**config.mk**
```make
export PLATFORM = asap7
export DESIGN_NAME = rv_width_downsizer
export DESIGN_NICKNAME = d
export VERILOG_FILES = /design/src/rtl/rv_width_downsizer.sv
export SDC_FILE = /design/constraint.sdc
export NUM_CORES = 1
export LEC_CHECK = 0
export BUFFER_PORTS_ARGS = -buffer_cell BUFx2_ASAP7_75t_R
export CAP_MARGIN = 20
export CORE_ASPECT_RATIO = 0.6
export CORE_UTILIZATION = 44
export CORNER = TC
export DETAILED_ROUTE_END_ITERATION = 10
export HOLD_SLACK_MARGIN = 12.0
export PLACE_DENSITY = 0.8
export SYNTH_ARGS = -nofsm -noshare
export SYNTH_HDL_FRONTEND = slang
export SYNTH_SLANG_ARGS = --single-unit
export TNS_END_PERCENT = 100
```
**constraint.sdc**
```tcl
# times in ps, capacitances in fF
create_clock -name clk -period 350 [get_ports clk]
set_clock_uncertainty 20 [all_clocks]
set_input_delay 35 -clock clk [delete_from_list [all_inputs] [get_ports clk]]
set_output_delay 35 -clock clk [all_outputs]
set_load 10 [all_outputs]
```
**src/rtl/rv_width_downsizer.sv**
```systemverilog
// Ready/valid width downsizer: serializes one IN_WIDTH word into up to RATIO
// OUT_WIDTH beats, LSB-first, with a per-word beat count taken from in_len.
module rv_width_downsizer #(
    parameter int unsigned IN_WIDTH  = 32,
    parameter int unsigned OUT_WIDTH = 8
) (
    input  logic                                        clk,
    input  logic                                        reset,
    input  logic                                        in_valid,
    output logic                                        in_ready,
    input  logic [IN_WIDTH-1:0]                         in_data,
    input  logic [$clog2(IN_WIDTH/OUT_WIDTH)-1:0]       in_len,
    output logic                                        out_valid,
    input  logic                                        out_ready,
    output logic [OUT_WIDTH-1:0]                        out_data,
    output logic                                        out_last,
    output logic [$clog2(IN_WIDTH/OUT_WIDTH)-1:0]       beat_idx
);

    localparam int unsigned RATIO = IN_WIDTH / OUT_WIDTH;
    localparam int unsigned CNT_W = $clog2(RATIO);

    // Reject word/beat widths that do not split into at least two whole beats.
    generate
        if (((IN_WIDTH % OUT_WIDTH) != 0) || (RATIO < 2)) begin : g_param_check
            $error("rv_width_downsizer: IN_WIDTH must be a multiple of OUT_WIDTH with RATIO >= 2");
        end
    endgenerate

    typedef enum logic {
        IDLE = 1'b0,
        SEND = 1'b1
    } state_t;

    state_t               state_q, state_d;
    logic [IN_WIDTH-1:0]  hold_q, hold_d;
    logic [CNT_W-1:0]     len_q, len_d;
    logic [CNT_W-1:0]     idx_q, idx_d;

    // State and datapath registers.
    always_ff @(posedge clk) begin
        if (reset) begin
            state_q <= IDLE;
            hold_q  <= '0;
            len_q   <= '0;
            idx_q   <= '0;
        end else begin
            state_q <= state_d;
            hold_q  <= hold_d;
            len_q   <= len_d;
            idx_q   <= idx_d;
        end
    end

    // Next-state and handshake outputs; everything forced quiet while reset is high.
    always_comb begin
        state_d   = state_q;
        hold_d    = hold_q;
        len_d     = len_q;
        idx_d     = idx_q;
        in_ready  = 1'b0;
        out_valid = 1'b0;
        out_data  = '0;
        out_last  = 1'b0;

        if (!reset) begin
            case (state_q)
                IDLE: begin
                    in_ready = 1'b1;
                    if (in_valid) begin
                        hold_d  = in_data;
                        len_d   = in_len;
                        idx_d   = '0;
                        state_d = SEND;
                    end
                end
                SEND: begin
                    out_valid = 1'b1;
                    out_data  = hold_q[OUT_WIDTH-1:0];
                    out_last  = (idx_q == len_q);
                    in_ready  = out_ready & out_last;
                    if (out_ready) begin
                        if (!out_last) begin
                            hold_d = hold_q >> OUT_WIDTH;
                            idx_d  = idx_q + CNT_W'(1);
                        end else if (in_valid) begin
                            // Back-to-back word: reload without a bubble.
                            hold_d = in_data;
                            len_d  = in_len;
                            idx_d  = '0;
                        end else begin
                            state_d = IDLE;
                        end
                    end
                end
                default: state_d = IDLE;
            endcase
        end
    end

    assign beat_idx = idx_q;

endmodule

```
==> out/summary.txt, run 1 <==
Status - complete, no violations
Fmax - 2930 MHz
Max H-tree Level - 2
Number of global-route vias before repair - 2,387
Min Tclk post-route - 341 ps
First-pass GRT wire length - 1.07 mm
Period utilization - 97.4%
Rows - 23
Die Wd - 12.8 um
Max VDD drop - 4.92 mV
Hold Crit Depth - 3
Final hold violations - 0
Slew @ Worst Pin - 112 ps
Worst-path clk slew - 23 ps
Io pins - 51
Die height - 8.50 um
RSZ-0062 raised after global routing - false
Post-synth ARST share - 0%
Root Buffer - BUFx4
Slew Viols, Final - 0
Register cell area after layout - 10.8 um^2
Setup-failing EPs final - 0
Overall power - 369 uW
Wire length per cell - 1.68 um
Core Area - 67.1 um^2
DIE AREA - 109 um^2
Via count - 2,568
Number of max-cap violations - 0
CTS Sinks - 37
Area grow syn2layout - 24.7%
Placer Congestion - 0.499
Yosys top cell by area - DFFHQNx1
Reg-to-Reg Start - beat_idx[1]
Fin Setup TNS - 0 ps
Synth unique cells - 25
FF-to-FF setup slack - 53 ps
Clk buf depth - 2
Synth area leaders - DFFHQNx1 35%, OAI21x1 9.8%, OR4x1 7.9%, OR3x1 7.0%, OA21x2 6.6%
Synth Warn # - 1
Most used DFF post-synth - DFFHQNx1
Hold Path End - hold_q[11]
R2R depth - 5
Setup crit start kind - flip-flop
TritonRoute pass-1 iters - 3
CP max FO - 16
Syn Std Cell Area - 31.0 um^2
Diodes inserted - 0
Util after Layout - 57.7%
Seq cells post-synth - 37
Antenna Nets Post-Route - 0
Via/cell ratio - 6.76
CTS Buf Count - 5
Worst skew pair latency - 55 ps
Power per cell area - 9540 mW/mm^2
HPWL after detailed placement - 453 um
Largest net degree at the start of global routing - 51
Worst EP required - 295 ps
Critical path class - reg -> out
R2R Path End - hold_q[11]
Worst path arrival time - 286 ps
Initial core utilization - 46.3%
Final nets - 371
Multi-input gate area - 16.2 um^2
Sequential area share after synthesis - 34.8%
Area fraction of the dominant cell type after synthesis - 34.8%
FILL cells - 369
Syn nets - 286
DR iter-0 viols - 69
Slew HR - 64.9%
Grt ovf - 0
Remaining routing DRC violations - 0
Share of post-route cells with drive strength above 1 - 49.4%
LEAKAGE - 0.0337 uW
HP Class - in -> reg
Overall Global Routing Usage - 7.61%
Hold path start - in_data[11]
CP endpoint kind - primary output
Routed wire length - 637 um
Post-cts sizing count - 0
Synth Area per Inst - 0.125 um^2
TritonCTS clock tree - built
Syn Inst Count - 248
Port-buffer cells - 50
flip-flops by register name, summed over array words and instances (netlist names):
signal / cells
len_q: 2
beat_idx: 2
state_q: 1
hold_q: 32
power by group:
part	internal (uW)	switching (uW)	leakage [uW]
sequential	147	13.3	0.00834
combinational	57.9	60.3	0.0242
clock	48.2	42.9	0.00118
total	253	116	0.0337
cell families after synthesis:
kind of cell / synth area share (%)
buffers and inverters: 12.9
AND/OR/NAND/NOR: 32.3
flip-flops: 34.8
AO/OA/AOI/OAI: 18.9
XOR/XNOR: 1.13
how the worst max path moves through the flow:
stage | start | to | slack (ps)
6_report | beat_idx[1] | in_ready | 9
2_1_floorplan | beat_idx[1] | in_ready | 67
3_3_place_gp | beat_idx[0] | hold_q[11] | 59
4_1_cts | beat_idx[1] | in_ready | 10
3_5_place_dp | beat_idx[0] | hold_q[12] | 54
5_1_grt | beat_idx[1] | in_ready | 0.5
per-stage QoR:
stage	std cells	hold WS (ps)	worst slack (ps)	area, um^2
4_1_cts	380	12.9	10.0	38.7
6_report	380	13.1	9.20	38.7
3_3_place_gp	328	47.6	58.6	34.5
3_5_place_dp	328	47.8	54.5	34.5
5_1_grt	380	13.0	0.492	38.7
2_1_floorplan	248	34.4	67.0	31.0
metal layers:
metal  vias up  global-route usage (%)  wire [um]
M1        1045                       -          -
M2        1323                    18.5        263
M3         174                    13.6        271
M4          26                    3.07         82
M5           0                    1.89         20
M6           0                       0          0
M7           -                       0          0
placed cells by master (no fill, tap or decap), types with 2 or more instances in the layout:
cell	instances
INVx1	23
OR3x1	25
NOR2x1	9
BUFx6f	3
AND2x2	3
OR4x1	24
AO21x2	2
BUFx2	94
XNOR2x1	2
BUFx3	6
BUFx4	5
NAND2x1	2
OR2x2	2
OA211x2	2
INVx5	5
OAI21x1	26
OA21x2	20
AND3x1	12
DFFHQNx1	37
AND4x2	16
AND4x1	8
BUFx4f	2
worst max-delay path, stage by stage, from the launching register on:
cell and delay (ps):
DFFHQNx1 67, XNOR2x1 37, AO21x2 53, AND3x1 33, BUFx2 37
cells in the mapped netlist, types with 3 or more instances:
| master | count |
|---|---|
| BUFx6f | 7 |
| DFFHQNx1 | 37 |
| AND4x1 | 8 |
| AND4x2 | 16 |
| OR4x1 | 24 |
| NOR2x1 | 9 |
| AND2x2 | 3 |
| BUFx3 | 7 |
| OR3x1 | 25 |
| OA21x2 | 20 |
| INVx1 | 23 |
| OAI21x1 | 26 |
| AND3x1 | 12 |
| BUFx2 | 11 |
| INVx5 | 5 |
final cells by class:
type / instances / share of cell area (%)
Inverter: 29 / 4.07
Multi-Input combinational cell: 157 / 41.9
Timing Repair Buffer: 103 / 20.2
Clock buffer: 8 / 2.45
Tap cell: 46 / 3.47
Sequential cell: 37 / 27.9
what timing repair did:
action                                 CTS  global route
endpoints found under the hold margin   34             0
setup buffers                            0             0
hold buffers                            44             0
(Power assumes the default switching activity.)
==> inputs of run 2 (changes only) <==
Settings changed: BUFFER_PORTS_ARGS -buffer_cell BUFx2_ASAP7_75t_R to unset, DONT_BUFFER_PORTS set to 1, PLACE_DENSITY 0.8 to 0.73.
Clock period 350 ps to 438 ps, I/O delays scaled along.
==> out/summary.txt, run 2 (same netlist as run 1, synthesis figures left out) <==
Via/cell ratio - 7.14
Largest net degree at the start of global routing - 51
HP Class - in -> reg
Rows - 23
Non-filler cells in the finished layout - 327
TritonRoute pass-1 iters - 2
Routed M3 length - 268 um
DR iter-0 viols - 68
Share of post-route cells with drive strength above 1 - 39.9%
Grt ovf - 0
Via count - 2,334
Max VDD drop - 4.18 mV
Routed wire length - 628 um
Slew @ Worst Pin - 165 ps
Number of max-cap violations - 0
Wire length per cell - 1.92 um
Overall Global Routing Usage - 7.27%
Placer Congestion - 0.509
Fmax - 2620 MHz
Clk buf depth - 2
Setup-failing EPs final - 0
Placed cells - 275
HPWL after detailed placement - 442 um
Most frequent cells in the layout - 46 x BUFx2, 37 x DFFHQNx1, 26 x OAI21x1
Setup crit start kind - flip-flop
CTS Buf Count - 5
Root Buffer - BUFx4
Slew HR - 48.4%
FILL cells - 371
Max reg flops - 32
Number of global-route vias before repair - 2,233
Final hold violations - 0
DIE AREA - 109 um^2
Biggest register - hold_q
Antenna Nets Post-Route - 0
Worst path arrival time - 318 ps
WL M2 - 263 um
Worst skew pair latency - 55 ps
Register cell area after layout - 10.8 um^2
Setup bufs post-CTS - 0
First-pass GRT wire length - 1.02 mm
Worst-path clk slew - 21 ps
M4 wire length - 76 um
Core Area - 67.1 um^2
Remaining routing DRC violations - 0
CTS Sinks - 37
Min Tclk post-route - 382 ps
Slew Viols, Final - 0
CP endpoint kind - primary output
Die Wd - 12.8 um
Worst EP required - 374 ps
CP max FO - 34
Multi-input gate area - 16.2 um^2
Initial core utilization - 46.3%
Status - complete, no violations
LEAKAGE - 0.0290 uW
Area grow syn2layout - 11.2%
Max H-tree Level - 2
Io pins - 51
Critical path class - reg -> out
Power per cell area - 7920 mW/mm^2
Final nets - 319
Diodes inserted - 0
Period utilization - 87.2%
TritonCTS clock tree - built
Port-buffer cells - 0
Commonest non-fill, non-tap cell in the layout - BUFx2
RSZ-0062 raised after global routing - false
Die height - 8.50 um
Fin Setup TNS - 0 ps
## run 2: worst paths after layout
check	cells past startpoint	to	slack, ps	from
max	3	in_ready	56	beat_idx[1]
min	3	state_q	14	in_valid
max reg2reg	5	hold_q[18]	114	beat_idx[1]
min reg2reg	2	hold_q[20]	47	hold_q[20]
## run 2: final cells by class
cell class,instances,share of cell area (%)
multi-input cells,157,47.0
flip-flops and latches,37,31.3
repair buffers,51,11.2
inverters,29,4.56
well taps,46,3.89
clock buffers,7,2.03
## run 2: where the power goes
| part | switching [uW] | total (uW) | internal [uW] |
|---|---|---|---|
| Sequential | 10.7 | 128 | 117 |
| Combinational | 46.2 | 86.2 | 40.0 |
| Clock | 31.9 | 59.1 | 27.1 |
## run 2: metal layers
metal	vias to the layer above	part of all wire (%)	GRT usage (%)
M7	-	0	0
M6	0	0	0
M5	0	3.2	1.97
M4	29	12	3.11
M3	137	43	12.9
M2	1226	42	17.5
M1	942	-	-
## run 2: timing repair
action / in CTS / in global routing
endpoints found under the hold margin: 36 / 0
resized for setup: 0 / 0
hold buffers: 45 / 0
endpoints found under the setup margin: 0 / 0
## run 2: critical path, cell delays in order, from the launching register on
cell,delay (ps)
DFFHQNx1,66
XNOR2x1,37
AO21x2,76
AND3x1,80
## run 2: through the flow
stage / power [uW] / setup slack [ps] / util, % / cell area (um^2) / hold slack (ps)
final: 273 / 56.1 / 51.4 / 34.5 / 13.8
after global routing: 282 / 46.7 / 51.4 / 34.5 / 14.7
after CTS: 274 / 53.5 / 51.4 / 34.5 / 13.3
after detailed placement: 211 / 113 / 45.5 / 30.5 / 43.4
after global placement: 209 / 113 / 45.3 / 30.4 / 43.4
after floorplan: 211 / 146 / - / 31.0 / 43.2
==> inputs of run 3 (changes only) <==
Settings changed: RECOVER_POWER set to 25.
==> out/summary.txt, run 3 (same netlist as run 1, synthesis figures left out) <==
TritonCTS clock tree - built
Slew Viols, Final - 0
Final nets - 319
Share of post-route cells with drive strength above 1 - 39.5%
Root Buffer - BUFx4
Worst EP required - 374 ps
Die Wd - 12.8 um
Critical-path cell list - XNOR2x1 -> AO21x2 -> AND3x1
Slew @ Worst Pin - 316 ps
DIE AREA - 109 um^2
Clk network pwr share - 21.6%
DR iter-0 viols - 72
Sequential Power Share - 46.9%
CP max FO - 34
Most frequent cells in the layout - 47 x BUFx2, 37 x DFFHQNx1, 26 x OAI21x1
LEAKAGE - 0.0288 uW
Routed M3 length - 268 um
Via count - 2,334
Setup bufs post-CTS - 0
Worst-path clk slew - 21 ps
CTS Buf Count - 5
RSZ-0062 raised after global routing - false
Placed cells - 275
Gate power share - 31.5%
Buf+Inv Stages, Crit Path - 0
Placer Congestion - 0.509
Slew HR - 1.27%
First-pass GRT wire length - 1.02 mm
Non-filler cells in the finished layout - 327
Port-buffer cells - 0
HP Class - in -> reg
Max reg flops - 32
Initial core utilization - 46.3%
Critical path class - reg -> out
Max incr delay on CP - 80 ps
Biggest register - hold_q
Max H-tree Level - 2
M4 wire length - 76 um
Setup crit start kind - flip-flop
Via/cell ratio - 7.14
Int Pwr - 184 uW
Remaining routing DRC violations - 0
CP max stage cell - AND3x1
Setup-failing EPs final - 0
Number of max-cap violations - 0
Overall Global Routing Usage - 7.27%
FF-to-FF setup slack - 73 ps
Wire length per cell - 1.92 um
Commonest non-fill, non-tap cell in the layout - BUFx2
Power per cell area - 7940 mW/mm^2
Max VDD drop - 4.18 mV
Fmax - 2620 MHz
CP endpoint kind - primary output
Rows - 23
Grt ovf - 0
Period utilization - 87.2%
R2R depth - 4
Number of global-route vias before repair - 2,233
Area grow syn2layout - 10.9%
Switching Fraction - 32.5%
Net Sw Power - 88.8 uW
Io pins - 51
Status - complete, no violations
Largest net degree at the start of global routing - 51
Die height - 8.50 um
Critical path's top delay family - simple AND/OR/NAND/NOR gates
Hold_ws - 13.8 ps
Diodes inserted - 0
Worst path arrival time - 318 ps
Min Tclk post-route - 382 ps
Crit path depth - 3
Routed wire length - 628 um
CTS Sinks - 37
Worst skew pair latency - 55 ps
HPWL after detailed placement - 442 um
Final hold violations - 0
Antenna Nets Post-Route - 0
Clk buf depth - 2
Core Area - 67.1 um^2
Fin Setup TNS - 0 ps
TritonRoute pass-1 iters - 2
WL M2 - 263 um
Hold Crit Depth - 3
-- run 3: cell count changes in the layout (fill, tap and decap cells not counted) --
cell,delta
AO21x1,+1
BUFx6f,-1
BUFx2,+1
AO21x2,-1
-- run 3: layout make-up --
| type | instances | area [um^2] |
|---|---|---|
| fill | 370 | 32.7 |
| multi-input combinational | 157 | 16.2 |
| sequential | 37 | 10.8 |
| timing repair buffer | 51 | 3.79 |
| inverter | 29 | 1.57 |
| tap | 46 | 1.34 |
| clock buffer | 7 | 0.700 |
-- run 3: power by group through the flow --
| stage | Sequential (uW) | Clock, uW | Combinational (uW) |
|---|---|---|---|
| finish | 128 | 59.1 | 86.1 |
| global placement | 132 | 0 | 77.3 |
| CTS | 128 | 59.2 | 86.4 |
| global route | 129 | 62.6 | 90.0 |
| floorplan | 131 | 0 | 80.3 |
| detailed placement | 132 | 0 | 78.5 |
-- run 3: what timing repair did --
action / in CTS / in global routing
hold buffers: 45 / 0
endpoints found under the hold margin: 36 / 0
resized for setup: 0 / 0
-- run 3: metal layers --
| metal | track usage (%) | vias to the layer above | part of all wire (%) |
|---|---|---|---|
| M4 | 3.11 | 29 | 12 |
| M5 | 1.97 | 0 | 3.2 |
| M2 | 17.5 | 1226 | 42 |
| M1 | - | 942 | - |
| M3 | 12.9 | 137 | 43 |
| M7 | 0 | - | 0 |
| M6 | 0 | 0 | 0 |
-- run 3: final timing paths --
| kind | end | from |
|---|---|---|
| setup / recovery | in_ready | beat_idx[1] |
| hold / removal | state_q | in_valid |
| setup reg to reg | hold_q[25] | state_q |
| hold reg to reg | hold_q[20] | hold_q[20] |
-- run 3: through the flow --
stage,utilization [%],cell area [um^2],total power (uW),setup slack (ps)
2_1_floorplan,-,31.0,211,146
3_3_place_gp,45.3,30.4,209,113
3_5_place_dp,45.5,30.5,211,113
4_1_cts,51.4,34.5,274,53.5
5_1_grt,51.3,34.4,281,46.7
6_report,51.3,34.4,273,56.1
-- run 3: worst register-to-register path: cells and delay by family (launching register included) --
kind	cells	stage delay (ps)
flops	1	81
simple gates	1	19
compound gates	3	234
